Note: the PDK is modified. The flow below ran on IHP SG13G2 with a modified .lib file, in which the cells' delays, pin capacitances and power were randomly rescaled. The results are therefore not those of the original IHP SG13G2. The other PDK files (.lef, .gds, wire RC) are unchanged.

===== src/rtl/fpu_scoreboard.sv =====
// fpu_scoreboard: issue-stage hazard tracker for multi-cycle functional units.
// In-flight writes are held in a writeback reservation shift register. The
// block arbitrates the single register-file write port, raises the issue
// stall, flags writeback-stage bypass hits and strobes the writeback.
//
// Ports:
//   clk, reset          clock, synchronous active-high reset
//   issue_valid/flush   operation presented / squashed this cycle
//   issue_wen/rd/lat    destination write enable, register, latency
//   use_rs1/2, rs1/2    source operand usage and indices
//   stall               operation not accepted this cycle
//   fwd1, fwd2          source supplied by the writeback bypass
//   wb_valid, wb_rd     registered writeback strobe and register
//   busy                per-register pending-write mask
module fpu_scoreboard #(
  parameter int unsigned NREG   = 32,
  parameter int unsigned AW     = 5,
  parameter int unsigned MAXLAT = 8,
  parameter int unsigned LW     = 4
) (
  input  logic            clk,
  input  logic            reset,
  input  logic            issue_valid,
  input  logic            issue_flush,
  input  logic            issue_wen,
  input  logic [AW-1:0]   issue_rd,
  input  logic [LW-1:0]   issue_lat,
  input  logic            use_rs1,
  input  logic            use_rs2,
  input  logic [AW-1:0]   rs1,
  input  logic [AW-1:0]   rs2,
  output logic            stall,
  output logic            fwd1,
  output logic            fwd2,
  output logic            wb_valid,
  output logic [AW-1:0]   wb_rd,
  output logic [NREG-1:0] busy
);

  localparam int NSLOT = int'(MAXLAT);
  localparam int NR    = int'(NREG);

  logic [MAXLAT-1:0] slot_v_q, slot_v_d;
  logic [AW-1:0]     slot_rd_q [MAXLAT];
  logic [AW-1:0]     slot_rd_d [MAXLAT];

  logic [LW-1:0] lat_eff;
  logic          wr_op, rs1_nz, rs2_nz;
  logic          raw1, raw2, hit1_wb, hit2_wb, waw, port;
  logic          hazard, accept;

  // Clamp requested latency into 1..MAXLAT
  always_comb begin
    lat_eff = issue_lat;
    if (issue_lat == '0) begin
      lat_eff = LW'(1);
    end else if (issue_lat > LW'(MAXLAT)) begin
      lat_eff = LW'(MAXLAT);
    end
  end

  // Hazard detection against the reservation slots
  always_comb begin
    wr_op   = issue_wen && (issue_rd != '0);
    rs1_nz  = use_rs1 && (rs1 != '0);
    rs2_nz  = use_rs2 && (rs2 != '0);
    raw1    = 1'b0;
    raw2    = 1'b0;
    hit1_wb = 1'b0;
    hit2_wb = 1'b0;
    waw     = 1'b0;
    port    = 1'b0;
    for (int i = 0; i < NSLOT; i++) begin
      if (slot_v_q[i]) begin
        if (i == 0) begin
          hit1_wb = (slot_rd_q[i] == rs1);
          hit2_wb = (slot_rd_q[i] == rs2);
        end else begin
          if (slot_rd_q[i] == rs1) raw1 = 1'b1;
          if (slot_rd_q[i] == rs2) raw2 = 1'b1;
        end
        // an older write landing at or after ours would clobber the result
        if (i >= int'(lat_eff) && slot_rd_q[i] == issue_rd) waw = 1'b1;
        // slot[L] shifts into slot[L-1], the one we would claim
        if (i == int'(lat_eff)) port = 1'b1;
      end
    end
    hazard = (rs1_nz && raw1) || (rs2_nz && raw2) || (wr_op && (waw || port));
    stall  = issue_valid && !issue_flush && hazard;
    accept = issue_valid && !issue_flush && !hazard;
    fwd1   = issue_valid && rs1_nz && hit1_wb && !raw1;
    fwd2   = issue_valid && rs2_nz && hit2_wb && !raw2;
  end

  // Shift toward writeback; an accepted write claims slot[L-1]
  always_comb begin
    slot_v_d = '0;
    for (int i = 0; i < NSLOT; i++) begin
      slot_rd_d[i] = '0;
    end
    for (int i = 0; i < NSLOT - 1; i++) begin
      slot_v_d[i]  = slot_v_q[i+1];
      slot_rd_d[i] = slot_rd_q[i+1];
    end
    if (accept && wr_op) begin
      for (int i = 0; i < NSLOT; i++) begin
        if (i == int'(lat_eff) - 1) begin
          slot_v_d[i]  = 1'b1;
          slot_rd_d[i] = issue_rd;
        end
      end
    end
  end

  always_ff @(posedge clk) begin
    if (reset) begin
      slot_v_q <= '0;
      for (int i = 0; i < NSLOT; i++) begin
        slot_rd_q[i] <= '0;
      end
    end else begin
      slot_v_q <= slot_v_d;
      for (int i = 0; i < NSLOT; i++) begin
        slot_rd_q[i] <= slot_rd_d[i];
      end
    end
  end

  // Pending-write mask; register 0 never has a reservation
  always_comb begin
    busy = '0;
    for (int r = 1; r < NR; r++) begin
      for (int i = 0; i < NSLOT; i++) begin
        if (slot_v_q[i] && slot_rd_q[i] == AW'(r)) busy[r] = 1'b1;
      end
    end
  end

  assign wb_valid = slot_v_q[0];
  assign wb_rd    = slot_rd_q[0];

endmodule

===== config.mk =====
export PLATFORM = ihp-sg13g2
export DESIGN_NAME = fpu_scoreboard
export DESIGN_NICKNAME = d
export VERILOG_FILES = /design/src/rtl/fpu_scoreboard.sv
export SDC_FILE = /design/constraint.sdc
export NUM_CORES = 1
export LEC_CHECK = 0
export BUFFER_PORTS_ARGS = -buffer_cell sg13g2_buf_2
export CORE_MARGIN = 18
export CORE_UTILIZATION = 55
export CTS_CLUSTER_DIAMETER = 80
export DETAILED_ROUTE_END_ITERATION = 10
export GPL_TIMING_DRIVEN = 0
export LIB_FILES = /design/modified/sg13g2_stdcell_typ_1p20V_25C.lib
export MAX_ROUTING_LAYER = Metal4
export PLACE_DENSITY = 0.75
export RECOVER_POWER = 25
export SYNTH_ARGS = -nofsm -noshare
export SYNTH_HDL_FRONTEND = slang
export SYNTH_SLANG_ARGS = --single-unit
export TNS_END_PERCENT = 100

===== constraint.sdc =====
create_clock -name clk -period 1.45 [get_ports clk]
set_input_delay 0.145 -clock clk [delete_from_list [all_inputs] [get_ports clk]]
set_output_delay 0.145 -clock clk [all_outputs]
set_load 0.01 [all_outputs]

===== ihp-sg13g2_excerpts/config.mk =====
# Excerpt of ihp-sg13g2/config.mk
# The design's config.mk overrides what is set with ?=.
export DONT_USE_CELLS += \
sg13g2_lgcp_1 \
sg13g2_sighold \
sg13g2_slgcp_1 \
sg13g2_dfrbp_2
export IO_PLACER_V ?= Metal2
export IO_PLACER_H ?= Metal3
export MIN_ROUTING_LAYER    ?= Metal2
export MAX_ROUTING_LAYER    ?= Metal5

===== ihp-sg13g2_excerpts/tech.lef =====
# Excerpt of ihp-sg13g2/lef/sg13g2_tech.lef
LAYER Metal2
  TYPE ROUTING ;
  DIRECTION VERTICAL ;
  PITCH 0.48 ;
  WIDTH 0.20 ;
END Metal2
LAYER Metal3
  TYPE ROUTING ;
  DIRECTION HORIZONTAL ;
  PITCH 0.42 ;
  WIDTH 0.20 ;
END Metal3
LAYER Metal4
  TYPE ROUTING ;
  DIRECTION VERTICAL ;
  PITCH 0.48 ;
  WIDTH 0.20 ;
END Metal4
LAYER Metal5
  TYPE ROUTING ;
  DIRECTION HORIZONTAL ;
  PITCH 0.42 ;
  WIDTH 0.20 ;
END Metal5
# Excerpt of ihp-sg13g2/lef/sg13g2_stdcell.lef
SITE CoreSite
  CLASS CORE ;
  SIZE 0.48 BY 3.78 ;
END CoreSite

===== ihp-sg13g2_excerpts/setRC.tcl =====
# Excerpt of ihp-sg13g2/setRC.tcl
# Resistance in kohm and capacitance in pF, per um of wire. Final timing uses extracted values instead.
set_layer_rc -layer Metal2 -resistance 2.53519E-03 -capacitance 1.69121E-04
set_layer_rc -layer Metal3 -resistance 1.54329E-03 -capacitance 1.82832E-04
set_layer_rc -layer Metal4 -resistance 6.31424E-04 -capacitance 1.66454E-04
set_layer_rc -layer Metal5 -resistance 6.84051E-04 -capacitance 8.57431E-05
set_wire_rc -signal -resistance 2.07259E-03 -capacitance 1.73072E-04
set_wire_rc -clock -resistance 2.48603E-03 -capacitance 1.44812E-04

===== ihp-sg13g2_excerpts/modified/cells.lib =====
/* Modified .lib (not the original IHP SG13G2 values) */
/* Excerpt of the modified library that the flow read. It holds, for a selection of cell families,
   the type with the most total area after synthesis (run 1). It also covers part of the worst setup
   path after layout (run 1). Delay tables are given for some arcs of that path, cut to the rows and
   columns near its slews and loads. Of an arc's conditions, only those that set its delay on the
   path are kept. Further tables are examples, with their first few index points only. Everything
   else is left out. */
/* /design/modified/sg13g2_stdcell_typ_1p20V_25C.lib (modified) */
library (sg13g2_stdcell_typ_1p20V_25C) {
  delay_model : table_lookup;
  capacitive_load_unit (1,pf);
  leakage_power_unit : "1pW";
  time_unit : "1ns";
  voltage_unit : "1V";
  nom_voltage : 1.2;
  power_lut_template (POWER_7x7ds1) {
    variable_1 : input_transition_time;
    variable_2 : total_output_net_capacitance;
  }
  lu_table_template (TIMING_DELAY_7x7ds1) {
    variable_1 : input_net_transition;
    variable_2 : total_output_net_capacitance;
  }
  power_lut_template (passive_POWER_7x1ds1) {
    variable_1 : input_transition_time;
  }
  cell (sg13g2_a22oi_1) {
    area : 10.8486;
    cell_leakage_power : 351.328;
    pin (Y) {
      direction : "output";
      function : "!((A1*A2)+(B1*B2))";
      max_capacitance : 0.3;
      timing () {
        related_pin : "B1";
        timing_sense : negative_unate;
        timing_type : combinational;
        when : "(A1 * !A2)";
        cell_rise (TIMING_DELAY_7x7ds1) {
          index_1 ("0.0186, 0.0966, 0.174");
          index_2 ("0.001, 0.0234");
          values ( \
            "0.0381982, 0.126821", \
            "0.0586877, 0.150902", \
            "0.0726635, 0.173955" \
          );
        }
      }
      internal_power () {
        related_pin : "B2";
        rise_power (POWER_7x7ds1) {
          index_1 ("0.0186, 0.0966");
          index_2 ("0.001, 0.0234");
          values ( \
            "0.0027888, 0.00305214", \
            "0.00250341, 0.00280845" \
          );
        }
      }
    }
    pin (A1) {
      direction : "input";
      capacitance : 0.00356915;
      rise_capacitance : 0.00354266;
      fall_capacitance : 0.00359565;
    }
    pin (A2) {
      direction : "input";
      capacitance : 0.00356004;
      rise_capacitance : 0.00361912;
      fall_capacitance : 0.00350098;
    }
    pin (B1) {
      direction : "input";
      capacitance : 0.00349355;
      rise_capacitance : 0.00365131;
      fall_capacitance : 0.0033358;
    }
    pin (B2) {
      direction : "input";
      capacitance : 0.0034677;
      rise_capacitance : 0.00354061;
      fall_capacitance : 0.0033948;
    }
  }
  cell (sg13g2_and3_1) {
    area : 12.7008;
    cell_leakage_power : 419.453;
    pin (X) {
      direction : "output";
      function : "(A*B*C)";
      max_capacitance : 0.3;
      timing () {
        related_pin : "A";
        timing_sense : positive_unate;
        timing_type : combinational;
        cell_rise (TIMING_DELAY_7x7ds1) {
          index_1 ("0.0186, 0.0966");
          index_2 ("0.001, 0.0234");
          values ( \
            "0.0854054, 0.157233", \
            "0.115615, 0.187927" \
          );
        }
      }
    }
    pin (A) {
      direction : "input";
      capacitance : 0.00309358;
      rise_capacitance : 0.00308489;
      fall_capacitance : 0.00310225;
    }
    pin (B) {
      direction : "input";
      capacitance : 0.00306758;
      rise_capacitance : 0.00311897;
      fall_capacitance : 0.00301619;
    }
    pin (C) {
      direction : "input";
      capacitance : 0.00307743;
      rise_capacitance : 0.00314346;
      fall_capacitance : 0.00301139;
    }
  }
  cell (sg13g2_buf_1) {
    area : 7.2576;
    pin (X) {
      direction : "output";
      function : "A";
      max_capacitance : 0.3;
      timing () {
        related_pin : "A";
        timing_sense : positive_unate;
        timing_type : combinational;
        cell_rise (TIMING_DELAY_7x7ds1) {
          index_1 ("0.0186, 0.0966, 0.174");
          index_2 ("0.001, 0.0234, 0.039, 0.0648, 0.108");
          values ( \
            "0.0422458, 0.0980178, 0.135057, 0.196196, 0.298324", \
            "0.0705282, 0.126844, 0.163944, 0.224986, 0.32727", \
            "0.0882198, 0.145162, 0.182192, 0.243337, 0.345484" \
          );
        }
      }
    }
    pin (A) {
      direction : "input";
      capacitance : 0.0026708;
      rise_capacitance : 0.00270542;
      fall_capacitance : 0.00263618;
    }
  }
  cell (sg13g2_buf_2) {
    area : 9.072;
    cell_leakage_power : 413.923;
    pin (X) {
      direction : "output";
      function : "A";
      max_capacitance : 0.6;
    }
    pin (A) {
      direction : "input";
      capacitance : 0.00309073;
      rise_capacitance : 0.00314234;
      fall_capacitance : 0.00303911;
    }
  }
  cell (sg13g2_dfrbpq_1) {
    area : 48.9888;
    cell_leakage_power : 1327.34;
    pin (Q) {
      direction : "output";
      function : "IQ";
      max_capacitance : 0.3;
      timing () {
        related_pin : "CLK";
        timing_sense : non_unate;
        timing_type : rising_edge;
        cell_rise (TIMING_DELAY_7x7ds1) {
          index_1 ("0.0186, 0.0966, 0.174");
          index_2 ("0.001, 0.0234");
          values ( \
            "0.142244, 0.201616", \
            "0.176434, 0.236329", \
            "0.199792, 0.259578" \
          );
        }
      }
    }
    pin (CLK) {
      direction : "input";
      capacitance : 0.00271429;
      rise_capacitance : 0.00290996;
      fall_capacitance : 0.002486;
      internal_power () {
        rise_power (passive_POWER_7x1ds1) {
          index_1 ("0.0186, 0.0966");
          values ( \
            "0.00618621, 0.00596988" \
          );
        }
      }
    }
    pin (D) {
      direction : "input";
      capacitance : 0.00139123;
      rise_capacitance : 0.00138134;
      fall_capacitance : 0.00140113;
    }
    pin (RESET_B) {
      direction : "input";
      capacitance : 0.00498493;
      rise_capacitance : 0.00499466;
      fall_capacitance : 0.00497681;
    }
    ff (IQ,IQN) {
      clear : "RESET_B'";
      clocked_on : "CLK";
      next_state : "D";
    }
  }
  cell (sg13g2_inv_1) {
    area : 5.4432;
    cell_leakage_power : 131.677;
    pin (Y) {
      direction : "output";
      function : "!(A)";
      max_capacitance : 0.3;
      timing () {
        related_pin : "A";
        timing_sense : negative_unate;
        timing_type : combinational;
        cell_rise (TIMING_DELAY_7x7ds1) {
          index_1 ("0.0186, 0.0966");
          index_2 ("0.001, 0.0234, 0.039");
          values ( \
            "0.0220042, 0.0908397, 0.137107", \
            "0.0426217, 0.136296, 0.184406" \
          );
        }
      }
    }
    pin (A) {
      direction : "input";
      capacitance : 0.00392841;
      rise_capacitance : 0.0039993;
      fall_capacitance : 0.00385752;
    }
  }
  cell (sg13g2_mux2_1) {
    area : 18.144;
    cell_leakage_power : 386.752;
    pin (X) {
      direction : "output";
      function : "(!S*A0)+(S*A1)";
      max_capacitance : 0.3;
      timing () {
        related_pin : "S";
        timing_sense : negative_unate;
        timing_type : combinational;
        when : "(A0 * !A1)";
        cell_rise (TIMING_DELAY_7x7ds1) {
          index_1 ("0.0186, 0.0966");
          index_2 ("0.001, 0.0234");
          values ( \
            "0.0785822, 0.125667", \
            "0.101227, 0.148382" \
          );
        }
      }
    }
    pin (A0) {
      direction : "input";
      capacitance : 0.00336447;
      rise_capacitance : 0.00341584;
      fall_capacitance : 0.00331308;
    }
    pin (A1) {
      direction : "input";
      capacitance : 0.00349038;
      rise_capacitance : 0.00354155;
      fall_capacitance : 0.00343921;
    }
    pin (S) {
      direction : "input";
      capacitance : 0.00611088;
      rise_capacitance : 0.00616687;
      fall_capacitance : 0.00605488;
    }
  }
  cell (sg13g2_nand4_1) {
    area : 10.8864;
    cell_leakage_power : 215.194;
    pin (Y) {
      direction : "output";
      function : "!(A*B*C*D)";
      max_capacitance : 0.3;
      timing () {
        related_pin : "C";
        timing_sense : negative_unate;
        timing_type : combinational;
        cell_fall (TIMING_DELAY_7x7ds1) {
          index_1 ("0.0186, 0.0966, 0.174");
          index_2 ("0.001, 0.0234");
          values ( \
            "0.0728545, 0.236545", \
            "0.0964528, 0.264134", \
            "0.112942, 0.288116" \
          );
        }
      }
    }
    pin (A) {
      direction : "input";
      capacitance : 0.00335911;
      rise_capacitance : 0.00339589;
      fall_capacitance : 0.00332231;
    }
    pin (B) {
      direction : "input";
      capacitance : 0.0035221;
      rise_capacitance : 0.00363517;
      fall_capacitance : 0.00340902;
    }
    pin (C) {
      direction : "input";
      capacitance : 0.00354401;
      rise_capacitance : 0.00367195;
      fall_capacitance : 0.00341607;
    }
    pin (D) {
      direction : "input";
      capacitance : 0.00350923;
      rise_capacitance : 0.00365189;
      fall_capacitance : 0.00336658;
    }
  }
  cell (sg13g2_nor2b_1) {
    area : 9.072;
    cell_leakage_power : 306.106;
    pin (Y) {
      direction : "output";
      function : "!(A+!B_N)";
      max_capacitance : 0.3;
    }
    pin (A) {
      direction : "input";
      capacitance : 0.00315736;
      rise_capacitance : 0.00323717;
      fall_capacitance : 0.00307755;
    }
    pin (B_N) {
      direction : "input";
      capacitance : 0.0024472;
      rise_capacitance : 0.00247982;
      fall_capacitance : 0.0024146;
    }
  }
  cell (sg13g2_nor4_2) {
    area : 21.7728;
    pin (Y) {
      direction : "output";
      function : "!(A+B+C+D)";
      max_capacitance : 0.6;
      timing () {
        related_pin : "D";
        timing_sense : negative_unate;
        timing_type : combinational;
        cell_fall (TIMING_DELAY_7x7ds1) {
          index_1 ("0.0186, 0.0966");
          index_2 ("0.001, 0.0468");
          values ( \
            "0.0242884, 0.0784277", \
            "0.0486994, 0.126637" \
          );
        }
      }
    }
    pin (A) {
      direction : "input";
      capacitance : 0.00621959;
      rise_capacitance : 0.00614774;
      fall_capacitance : 0.00629143;
    }
    pin (B) {
      direction : "input";
      capacitance : 0.00617453;
      rise_capacitance : 0.00615579;
      fall_capacitance : 0.00619326;
    }
    pin (C) {
      direction : "input";
      capacitance : 0.00612582;
      rise_capacitance : 0.00615616;
      fall_capacitance : 0.00609549;
    }
    pin (D) {
      direction : "input";
      capacitance : 0.00597669;
      rise_capacitance : 0.00617617;
      fall_capacitance : 0.0057772;
    }
  }
  cell (sg13g2_o21ai_1) {
    area : 9.072;
    cell_leakage_power : 236.817;
    pin (Y) {
      direction : "output";
      function : "!((A1+A2)*B1)";
      max_capacitance : 0.3;
      timing () {
        related_pin : "A1";
        timing_sense : negative_unate;
        timing_type : combinational;
        cell_rise (TIMING_DELAY_7x7ds1) {
          index_1 ("0.0186, 0.0966, 0.174");
          index_2 ("0.001, 0.0234, 0.039");
          values ( \
            "0.0454522, 0.152066, 0.225069", \
            "0.0648368, 0.174102, 0.247297", \
            "0.0774411, 0.19296, 0.266423" \
          );
        }
      }
    }
    pin (A1) {
      direction : "input";
      capacitance : 0.00310183;
      rise_capacitance : 0.00318705;
      fall_capacitance : 0.00301661;
    }
    pin (A2) {
      direction : "input";
      capacitance : 0.00307335;
      rise_capacitance : 0.00324534;
      fall_capacitance : 0.00290137;
    }
    pin (B1) {
      direction : "input";
      capacitance : 0.00295286;
      rise_capacitance : 0.00303565;
      fall_capacitance : 0.00287007;
    }
  }
  cell (sg13g2_or2_1) {
    area : 9.072;
    cell_leakage_power : 281.493;
    pin (X) {
      direction : "output";
      function : "(A+B)";
      max_capacitance : 0.3;
      timing () {
        related_pin : "A";
        timing_sense : positive_unate;
        timing_type : combinational;
        cell_rise (TIMING_DELAY_7x7ds1) {
          index_1 ("0.0186, 0.0966");
          index_2 ("0.001, 0.0234");
          values ( \
            "0.0400204, 0.0868621", \
            "0.0664066, 0.11362" \
          );
        }
      }
    }
    pin (A) {
      direction : "input";
      capacitance : 0.00291312;
      rise_capacitance : 0.00290197;
      fall_capacitance : 0.00292426;
    }
    pin (B) {
      direction : "input";
      capacitance : 0.0027106;
      rise_capacitance : 0.00277177;
      fall_capacitance : 0.00264942;
    }
  }
  cell (sg13g2_tiehi) {
    area : 7.2576;
    cell_leakage_power : 156.198;
    pin (L_HI) {
      direction : "output";
      function : "1";
    }
  }
  cell (sg13g2_xor2_1) {
    area : 14.5152;
    cell_leakage_power : 358.545;
    pin (X) {
      direction : "output";
      function : "(A^B)";
      max_capacitance : 0.3;
      timing () {
        related_pin : "B";
        timing_sense : positive_unate;
        timing_type : combinational;
        when : "!A";
        cell_rise (TIMING_DELAY_7x7ds1) {
          index_1 ("0.174, 0.3294, 0.6408");
          index_2 ("0.001, 0.0234");
          values ( \
            "0.0828542, 0.167833", \
            "0.103288, 0.188475", \
            "0.132036, 0.218907" \
          );
        }
      }
      internal_power () {
        related_pin : "B";
        rise_power (POWER_7x7ds1) {
          index_1 ("0.0186, 0.0966");
          index_2 ("0.001, 0.0234, 0.039");
          values ( \
            "0.00460136, 0.00433023, 0.00419007", \
            "0.00415011, 0.00411417, 0.0040236" \
          );
        }
      }
    }
    pin (A) {
      direction : "input";
      capacitance : 0.00672197;
      rise_capacitance : 0.00680197;
      fall_capacitance : 0.00664195;
    }
    pin (B) {
      direction : "input";
      capacitance : 0.00600866;
      rise_capacitance : 0.00610362;
      fall_capacitance : 0.00591371;
    }
  }
}

# results with the modified .lib
### Cells and area after synthesis (run 1), for the excerpt's cell types

Instances and area
* dfrbpq_1: count 48, area of all instances 2351.5 um^2
* xor2_1: count 102, area of all instances 1480.6 um^2
* a22oi_1: count 132, area of all instances 1432.0 um^2
* mux2_1: count 37, area of all instances 671.3 um^2
* nor2b_1: count 66, area of all instances 598.8 um^2
* nand4_1: count 46, area of all instances 500.8 um^2
* buf_2: count 41, area of all instances 372.0 um^2
* buf_1: count 38, area of all instances 275.8 um^2
* and3_1: count 9, area of all instances 114.3 um^2
* inv_1: count 17, area of all instances 92.5 um^2
* o21ai_1: count 2, area of all instances 18.1 um^2
* or2_1: count 2, area of all instances 18.1 um^2
* tiehi: count 1, area of all instances 7.3 um^2
* types not in the excerpt (21): count 222, area of all instances 2179.1 um^2
* total: count 763, area of all instances 10112.1 um^2

### Cell delays on the worst setup path of the routed design (run 1)

Extracted parasitics: loads include the wires, and delays are computed at the effective capacitance, not at the whole load.

* path type: input-to-reg
* arrival at the input port: 0.1450 ns

Arc by arc
* buf_4: timing arc A->X, transitions rise->rise, input wire delay 0.0002 ns, input transition 0.0004 ns, fanout 2, load 0.0157 pF, cell delay 0.0621 ns
* buf_1: timing arc A->X, transitions rise->rise, input wire delay 0.0002 ns, input transition 0.0268 ns, fanout 8, load 0.0736 pF, cell delay 0.2186 ns
* xor2_1: timing arc B->X, transitions rise->rise, input wire delay 0.0026 ns, input transition 0.2576 ns, fanout 1, load 0.0100 pF, cell delay 0.1280 ns
* nor4_2: timing arc D->Y, transitions rise->fall, input wire delay 0.0001 ns, input transition 0.0782 ns, fanout 1, load 0.0084 pF, cell delay 0.0545 ns
* a22oi_1: timing arc B1->Y, transitions fall->rise, input wire delay 0.0001 ns, input transition 0.0438 ns, fanout 1, load 0.0100 pF, cell delay 0.0808 ns
* nand4_1: timing arc C->Y, transitions rise->fall, input wire delay 0.0002 ns, input transition 0.0807 ns, fanout 2, load 0.0121 pF, cell delay 0.1744 ns
* buf_1: timing arc A->X, transitions fall->fall, input wire delay 0.0002 ns, input transition 0.1513 ns, fanout 1, load 0.0052 pF, cell delay 0.0937 ns
* a22oi_1: timing arc B1->Y, transitions fall->rise, input wire delay 0.0000 ns, input transition 0.0256 ns, fanout 1, load 0.0221 pF, cell delay 0.1235 ns
* buf_2: timing arc A->X, transitions rise->rise, input wire delay 0.0008 ns, input transition 0.1440 ns, fanout 3, load 0.0244 pF, cell delay 0.1231 ns
* buf_1: timing arc A->X, transitions rise->rise, input wire delay 0.0004 ns, input transition 0.0531 ns, fanout 1, load 0.0053 pF, cell delay 0.0656 ns
* nand4_1: timing arc A->Y, transitions rise->fall, input wire delay 0.0000 ns, input transition 0.0273 ns, fanout 1, load 0.0159 pF, cell delay 0.1652 ns
* buf_4: timing arc A->X, transitions fall->fall, input wire delay 0.0004 ns, input transition 0.1944 ns, fanout 6, load 0.0445 pF, cell delay 0.1363 ns
* mux2_1: timing arc S->X, transitions fall->rise, input wire delay 0.0012 ns, input transition 0.0447 ns, fanout 1, load 0.0038 pF, cell delay 0.0920 ns

* arrival: 1.6691 ns
* data required time: 1.5504 ns
* setup slack: -0.1187 ns

# results with the modified .lib
==> results_dict.tcl, run 1 <==
set metrics [dict create \
    track_usage 0.192 \
    n_antenna_cell 0 \
    maxSlewViolCount 0 \
    postRouteAntennaNets 0 \
    dp_hpwl_microns 23400 \
    drv_fanout 0 \
    violations "negative setup slack" \
    grt_pass1_vias 6237 \
    synth_seq_area_share 0.233 \
    finalSetupViolCount 38 \
    io_buffer_count 46 \
    design.core.area_sq_um 17900 \
    start_util 0.565 \
    hold_viol 0 \
    clk_path_buf_depth 2 \
    antenna_found_initial 0 \
    fin_cells 922 \
    clk_pin_slew_ns 0.04 \
    yosys-top-cells-area "dfrbpq_1 23%, xor2_1 15%, a22oi_1 14%" \
    nNetsFinal 950 \
    slowest_stage "buf_1" \
    post-route-period-util 1.08 \
    worstPathRequired_ns 1.55 \
    start_kind "input port" \
    cts_made_buffers 9 \
    crit_path_frequent_cell "buf_1" \
    syn_avg_cell_area_sq_um 13.3 \
    clock-root-buffer "buf_4" \
    yosys.area.top_type_share 0.233 \
    fillers 949 \
    dieArea_sq_um 29500 \
    ys.flop_type "dfrbpq_1" \
    dpl.cell_count 885 \
    relSlewSlack 0.784 \
    io_pins 67 \
    crit_fanout 8 \
    setup_ws_ns -0.119 \
    synth.distinct_cells 34 \
    synth-seq-cells 48 \
    yosys.area.top_type "dfrbpq_1" \
    routed_wl_microns 31500 \
    avgViaCountPerCell 7.41 \
    grt_overflow 0 \
    drtIter0Drc 934 \
    status "finished with violations" \
    p_per_area_nw_per_um2 149 \
    die_x_microns 172 \
    metal4_length_microns 4220 \
    wl_metal2_microns 13400 \
    gp_congestion 0.749 \
    placementRows 35 \
    rsz0062_at_grt "true" \
    drive_gt1_frac 0.192 \
    die_h_microns 172 \
    htreeDepth 3 \
    crit_arrival_ns 1.67 \
    vias 6836 \
    drt_pass1_iterations 5 \
    netlist_instances 763 \
    taps 0 \
    crit_type "in -> reg" \
    syn_area_sq_um 10100 \
    leakagePower_nw 1100 \
    max_freq_mhz 637 \
    clock_latency_ns 0.20 \
    cts.sink_count 48 \
    path_cells "buf_4 -> buf_1 -> xor2_1 -> nor4_2 -> a22oi_1 -> nand4_1 -> buf_1 -> a22oi_1 -> buf_2 -> buf_1 -> nand4_1 -> buf_4 -> mux2_1" \
    cts_hold_buf 0 \
    clock_skew_ns 0.00421 \
    wl_per_cell_microns 34.2 \
    yosysWarnings 1 \
    critical-path-max-stage-delay_ns 0.22 \
    cts_tree "done" \
    drc 0 \
    grt_pass1_wl_microns 45900 \
    worstMarginPinSlew_ns 0.541 \
    syn2layout_area_growth_pct 19.4 \
    path_delay_family "buffers and inverters" \
    wl_metal3_microns 13900 \
    finalCriticalPeriod_ns 1.57 \
    min-delay-path-class "in -> reg" \
    place_ws_ns -0.325 \
    cap_viol_max_count 0 \
    finalPower_mw 1.81 \
    end_kind "flip-flop" \
    grt_max_degree 9 \
    peakVddDrop_mv 2.68 \
    highest-signal-layer "Metal4" \
    rrSetupSlack_ns -0.10 \
    path_buf_inv 6 \
    holdWs_ns 0.111 \
]
-- power by group --
part,total (mW),switching (mW),internal (mW)
combinational,0.318,0.217,0.101
sequential,1.01,0.00501,1.01
clock,0.475,0.318,0.156
-- final timing paths --
kind / end / cells past startpoint / start
max: slot_rd_q[0][4] / 13 / rs1[0]
min: slot_v_q[0] / 2 / reset
max reg2reg: slot_rd_q[0][4] / 12 / slot_rd_q[0][28]
min reg2reg: slot_rd_q[0][6] / 2 / slot_rd_q[0][11]
-- layer usage --
metal   vias to the layer above  global-route usage
Metal1                     3011                   -
Metal2                     3106               0.340
Metal3                      719               0.220
Metal4                        0             0.00898
Metal5                        -                   -
-- synthesized netlist by cell type (11+ instances only) --
| cell | number |
|---|---|
| a22oi_1 | 132 |
| and2_1 | 11 |
| buf_1 | 38 |
| buf_2 | 41 |
| buf_4 | 19 |
| dfrbpq_1 | 48 |
| inv_1 | 17 |
| mux2_1 | 37 |
| nand2_1 | 14 |
| nand2b_1 | 23 |
| nand4_1 | 46 |
| nor2_1 | 72 |
| nor2b_1 | 66 |
| nor3_1 | 20 |
| nor4_1 | 26 |
| xor2_1 | 102 |
-- layout by cell type (no fill, tap or decap), drive strengths merged --
cell    count
a22oi     132
nor3       21
o21ai       2
and2       11
nor2b      67
nand2b     23
dfrbpq     48
or2         2
nand3       8
nand4      46
nand2      14
or4         1
xnor2       8
mux2       38
inv        17
and3        9
nand3b      1
tiehi      48
a21oi       9
nor2       73
and4        1
a21o        1
buf       213
nor4       26
xor2      102
tielo       1
-- worst reg2reg max path: stages (launching register included) --
cell	delay, ns
dfrbpq_2	0.18
buf_8	0.07
xor2_1	0.08
nor4_2	0.06
a22oi_1	0.08
nand4_1	0.17
buf_1	0.09
a22oi_1	0.12
buf_2	0.12
buf_1	0.07
nand4_1	0.17
buf_4	0.14
mux2_1	0.09
-- state kept, by name, indices dropped and copies added (netlist names) --
name / count
slot_v_q: 8
slot_rd_q: 40
-- cells by family (layout without fill, tap and decap cells) --
family / count (synthesis) / after routing / share of synthesized area
AND/OR/NAND/NOR: 303 / 303 / 0.275
AO/OA/AOI/OAI: 144 / 144 / 0.153
buffers and inverters: 118 / 230 / 0.112
XOR/XNOR: 110 / 110 / 0.158
flip-flops: 48 / 48 / 0.233
multiplexers: 38 / 38 / 0.0684
other: 2 / 49 / 0.00144
-- stage by stage --
| stage | cell area, sq um | util | setup TNS (ns) |
|---|---|---|---|
| final | 12100 | 0.674 | -2.14 |
| after global routing | 12100 | 0.674 | -5.24 |
| after CTS | 11600 | 0.647 | -0.0218 |
| after detailed placement | 11100 | 0.619 | -9.59 |
| after global placement | 10900 | 0.607 | -0.275 |
| after floorplan | 10500 | - | 0 |
-- what timing repair did --
| item | 4_1_cts | 5_1_grt |
|---|---|---|
| hold endpoints to repair | 0 | 0 |
| resized for setup | 67 | 55 |
| setup buffers | 13 | 27 |
| endpoints found under the setup margin | 58 | 61 |
| pin swaps | 5 | 17 |
-- layout make-up --
class | instances | area, sq um | share of cell area
buffer | 92 | 1160 | 0.0957
tie | 49 | 356 | 0.0294
multi-input combinational | 595 | 6850 | 0.567
inverter | 17 | 103 | 0.00856
timing repair buffer | 112 | 1110 | 0.0918
clock buffer | 9 | 131 | 0.0108
sequential | 48 | 2370 | 0.197
Power figures use the tool's default switching activity.
==> run 2: changes to the inputs <==
--- a/config.mk
+++ b/config.mk
@@ -8,6 +8,7 @@
 export BUFFER_PORTS_ARGS = -buffer_cell sg13g2_buf_2
 export CORE_MARGIN = 18
 export CORE_UTILIZATION = 55
+export CTS_BUF_LIST = sg13g2_buf_8
 export CTS_CLUSTER_DIAMETER = 80
 export DETAILED_ROUTE_END_ITERATION = 10
 export GPL_TIMING_DRIVEN = 0
# results with the modified .lib
==> results_dict.tcl, run 2 (same netlist as run 1, synthesis figures left out) <==
set metrics [dict create \
    status "finished, final reports clean" \
    dieArea_sq_um 29500 \
    seq_area_sq_um 2380 \
    clock_latency_ns 0.15 \
    totalNegativeSetupSlack_ns 0 \
    cts.sink_count 48 \
    start_kind "flip-flop" \
    cap_viol_max_count 0 \
    postRouteAntennaNets 0 \
    wl_per_cell_microns 34.2 \
    crit_fanout 8 \
    p_per_area_nw_per_um2 167 \
    final_cell_mix "132 x a22oi_1, 102 x xor2_1, 77 x buf_1" \
    clk_pin_slew_ns 0.03 \
    worstPathRequired_ns 1.31 \
    hold_depth 2 \
    die_x_microns 172 \
    top_register "slot_rd_q" \
    cts_hold_buf 0 \
    start_util 0.565 \
    grt_pass1_vias 6239 \
    htreeDepth 3 \
    place_ws_ns -0.325 \
    post-route-period-util 0.973 \
    cts_made_buffers 9 \
    peakVddDrop_mv 1.73 \
    drt_pass1_iterations 6 \
    fin_cells 913 \
    crit_arrival_ns 1.27 \
    dp_hpwl_microns 23400 \
    end_kind "output pin" \
    track_usage 0.193 \
    design_area_sq_um 12000 \
    hold_start "reset" \
    utilization 0.672 \
    maxSlewViolCount 0 \
    leakagePower_nw 1130 \
    hold_viol 0 \
    io_buffer_count 46 \
    n_antenna_cell 0 \
    clock_skew_ns 0.00546 \
    multi_input_area_sq_um 6770 \
    reg2reg_depth 12 \
    hold_end "slot_v_q[6]" \
    holdWs_ns 0.171 \
    reg_top3 "slot_rd_q: 40 flops, slot_v_q: 8 flops" \
    dpl.cell_count 885 \
    crit_type "reg -> out" \
    finalPower_mw 2.01 \
    place_area_sq_um 11100 \
    fillers 924 \
    routed_wl_microns 31200 \
    die_h_microns 172 \
    io_pins 67 \
    taps 0 \
    grt_overflow 0 \
    placementRows 35 \
    drtIter0Drc 901 \
    crit_start "slot_rd_q[0][14]" \
    drc 0 \
    r2r-end "slot_rd_q[0][22]" \
    rrSetupSlack_ns 0.05 \
    cts_tree "done" \
    gp_congestion 0.749 \
    relSlewSlack 0.778 \
    vias 6707 \
    finalSetupViolCount 0 \
    final_common_cell "a22oi_1" \
    rsz0062_at_grt "true" \
    setup_ws_ns 0.0386 \
    grt_max_degree 9 \
    finalCriticalPeriod_ns 1.41 \
    clock-root-buffer "buf_8" \
    worstMarginPinSlew_ns 0.557 \
    nNetsFinal 941 \
    grt_pass1_wl_microns 46100 \
    clk_path_buf_depth 2 \
    avgViaCountPerCell 7.35 \
    max_freq_mhz 709 \
    design.core.area_sq_um 17900 \
    antenna_found_initial 0 \
    min-delay-path-class "in -> reg" \
    drv_fanout 0 \
    largest_reg_flops 40 \
    drive_gt1_frac 0.183 \
    worstReg2RegStart "slot_rd_q[0][22]" \
    syn2layout_area_growth_pct 19.0 \
]
==> run 2: cell types whose count changed in the layout (fill, tap and decap cells not counted), moves of 3 or more <==
cell | previous run | this run
buf_8 | 23 | 34
nor2b_1 | 56 | 63
a21oi_2 | 4 | 1
nor2b_2 | 11 | 4
a21oi_1 | 5 | 8
buf_1 | 92 | 77
nor3_2 | 8 | 1
buf_2 | 55 | 62
buf_4 | 41 | 29
nor3_1 | 13 | 20
==> run 2: area by class of cell <==
class / instances / area share
sequential: 48 / 0.197
tie: 49 / 0.0295
buffer: 89 / 0.0937
multi-input combinational: 595 / 0.562
clock buffer: 9 / 0.0176
inverter: 17 / 0.00859
timing repair buffer: 106 / 0.0909
==> run 2: where the power goes <==
part	total (mW)	internal, mW	switching (mW)
combinational	0.316	0.102	0.214
sequential	1.02	1.01	0.00486
clock	0.673	0.311	0.361
==> run 2: routing by layer <==
metal / wire length [microns] / vias up / part of all wire / GRT usage
Metal5: 0 / - / 0 / -
Metal4: 4190 / 0 / 0.13 / 0.0104
Metal3: 13900 / 698 / 0.45 / 0.219
Metal2: 13100 / 3020 / 0.42 / 0.342
Metal1: - / 2989 / - / -
==> run 2: worst max-delay path: stages, from the launching register on <==
cell	delay, ns
dfrbpq_2	0.18
buf_8	0.08
xor2_1	0.07
nor4_2	0.16
nand3_1	0.10
nand4_1	0.06
buf_2	0.08
buf_1	0.07
buf_1	0.07
buf_1	0.06
buf_1	0.07
nor4_2	0.03
buf_2	0.08
==> run 2: worst max path at each step <==
| stage | to | depth (start not counted) | slack, ns |
|---|---|---|---|
| floorplan | slot_rd_q[0][21] | 9 | 0.26 |
| global placement | slot_rd_q[0][2] | 10 | -0.04 |
| detailed placement | slot_rd_q[0][39] | 11 | -0.33 |
| CTS | slot_rd_q[0][4] | 11 | 0.002 |
| global route | fwd1 | 12 | -0.07 |
| finish | fwd1 | 12 | 0.04 |
==> run 2: what timing repair did <==
item,in CTS,in global routing
endpoints found under the hold margin,0,0
pin swaps,5,18
gates resized for setup,70,46
setup buffers,15,17
endpoints found under the setup margin,52,56
==> run 3: changes to the inputs <==
==> constraint.sdc (replaced) <==
create_clock -name clk -period 1.5 [get_ports clk]
set_input_delay 0.15 -clock clk [delete_from_list [all_inputs] [get_ports clk]]
set_output_delay 0.15 -clock clk [all_outputs]
set_load 0.01 [all_outputs]
# results with the modified .lib
==> results_dict.tcl, run 3 (same netlist as run 1, synthesis figures left out) <==
set metrics [dict create \
    cts_made_buffers 9 \
    max_freq_mhz 682 \
    vias 6756 \
    cts.sink_count 48 \
    routed_wl_microns 31000 \
    drive_gt1_frac 0.172 \
    io_buffer_count 46 \
    drtIter0Drc 857 \
    grt_pass1_wl_microns 46100 \
    wl_per_cell_microns 33.8 \
    drt_pass1_iterations 5 \
    maxSlewViolCount 0 \
    clk_pin_slew_ns 0.03 \
    cts_hold_buf 0 \
    end_kind "flip-flop" \
    cts_tree "done" \
    die_h_microns 172 \
    rsz0062_at_grt "true" \
    grt_pass1_vias 6279 \
    pwr-share-comb 0.155 \
    syn2layout_area_growth_pct 18.5 \
    die_x_microns 172 \
    utilization 0.670 \
    rrSetupSlack_ns 0.03 \
    p_int_mw 1.38 \
    finalPower_mw 1.93 \
    taps 0 \
    switching_share 0.287 \
    hold_viol 0 \
    dp_hpwl_microns 23400 \
    worstPathRequired_ns 1.55 \
    finalSetupViolCount 0 \
    crit_arrival_ns 1.51 \
    p_per_area_nw_per_um2 161 \
    power_switching_uw 553 \
    crit_fanout 8 \
    drv_fanout 0 \
    clock_skew_ns 0.00327 \
    reg_top3 "slot_rd_q: 40 flops, slot_v_q: 8 flops" \
    start_kind "flip-flop" \
    worstReg2RegStart "slot_rd_q[0][15]" \
    clock-root-buffer "buf_8" \
    avgViaCountPerCell 7.36 \
    top_register "slot_rd_q" \
    finalCriticalPeriod_ns 1.47 \
    grt_max_degree 9 \
    peakVddDrop_mv 3.88 \
    post-route-period-util 0.978 \
    track_usage 0.192 \
    endpoint "slot_rd_q[0][3]" \
    min-delay-path-class "in -> reg" \
    gp_congestion 0.749 \
    worstMarginPinSlew_ns 0.526 \
    crit_type "reg -> reg" \
    drc 0 \
    nNetsFinal 946 \
    postRouteAntennaNets 0 \
    final_cell_mix "132 x a22oi_1, 102 x xor2_1, 81 x buf_1" \
    clk_path_buf_depth 2 \
    final_common_cell "a22oi_1" \
    htreeDepth 3 \
    relSlewSlack 0.790 \
    seq_power_share 0.509 \
    grt_overflow 0 \
    dieArea_sq_um 29500 \
    power.share.clock 0.335 \
    r2r-end "slot_rd_q[0][3]" \
    start_util 0.565 \
    clock_latency_ns 0.15 \
    seq_area_sq_um 2370 \
    io_pins 67 \
    cap_viol_max_count 0 \
    holdWs_ns 0.174 \
    placementRows 35 \
    status "finished, final reports clean" \
    reg2reg_depth 14 \
    n_antenna_cell 0 \
    crit_start "slot_rd_q[0][15]" \
    design.core.area_sq_um 17900 \
    antenna_found_initial 0 \
    multi_input_area_sq_um 6710 \
    largest_reg_flops 40 \
    leakagePower_nw 1130 \
    fillers 937 \
]
-- run 3: cell count changes in the layout (fill, tap and decap cells not counted), sizes merged --
cell,before,now
buf,204,209
-- run 3: worst max-delay path, cell delays in order, from the launching register on --
cell and delay [ns]:
dfrbpq_1 0.16, buf_2 0.07, buf_8 0.07, xor2_1 0.07
nor4_1 0.05, a22oi_1 0.06, nand4_1 0.10, buf_2 0.09
buf_1 0.06, a22oi_1 0.08, buf_8 0.09, buf_2 0.06
nand4_1 0.16, buf_4 0.14, mux2_1 0.09
-- run 3: power by group through the flow --
stage | Combinational [mW] | Clock [mW] | Sequential, mW
after floorplan | 0.203 | 0 | 0.987
after CTS | 0.280 | 0.661 | 0.980
after global routing | 0.323 | 0.712 | 0.982
after global placement | 0.257 | 0 | 0.988
after detailed placement | 0.276 | 0 | 0.988
final | 0.300 | 0.647 | 0.983
-- run 3: worst min path at each step --
stage | end | depth (start not counted) | slack, ns | startpoint
after global placement | slot_rd_q[0][37] | 3 | 0.36 | issue_rd[2]
after CTS | slot_v_q[6] | 2 | 0.16 | reset
after floorplan | slot_v_q[6] | 2 | 0.30 | slot_v_q[7]
after detailed placement | slot_v_q[6] | 2 | 0.33 | reset
after global routing | slot_v_q[6] | 2 | 0.16 | reset
final | slot_v_q[0] | 2 | 0.17 | reset
-- run 3: what timing repair did --
item,in CTS,in global routing
hold endpoints to repair,0,0
gates resized for setup,30,72
setup buffers,10,24
pin swaps,3,11
setup endpoints to repair,49,54
-- run 3: layout make-up --
class / count / share of cell area
Sequential cell: 48 / 0.197
Multi-Input combinational cell: 595 / 0.559
Timing Repair Buffer: 107 / 0.0902
Inverter: 17 / 0.00862
Tie cell: 49 / 0.0297
Buffer: 93 / 0.0971
Clock buffer: 9 / 0.0177
-- run 3: per-stage QoR --
stage	instances	setup WS [ns]	cell area [sq um]	TNS, ns
2_1_floorplan	810	0.305	10500	0
3_3_place_gp	856	0.00561	10900	0
3_5_place_dp	885	-0.280	11100	-7.40
4_1_cts	904	0.000173	11500	0
5_1_grt	918	-0.0585	12000	-0.678
6_report	918	0.0332	12000	0
-- run 3: routing by layer --
| metal | global-route usage | routed length, microns | up-vias | share of wire |
|---|---|---|---|---|
| Metal1 | - | - | 3004 | - |
| Metal2 | 0.338 | 13100 | 3082 | 0.42 |
| Metal3 | 0.221 | 13900 | 670 | 0.45 |
| Metal4 | 0.00944 | 4020 | 0 | 0.13 |
| Metal5 | - | 0 | - | 0 |
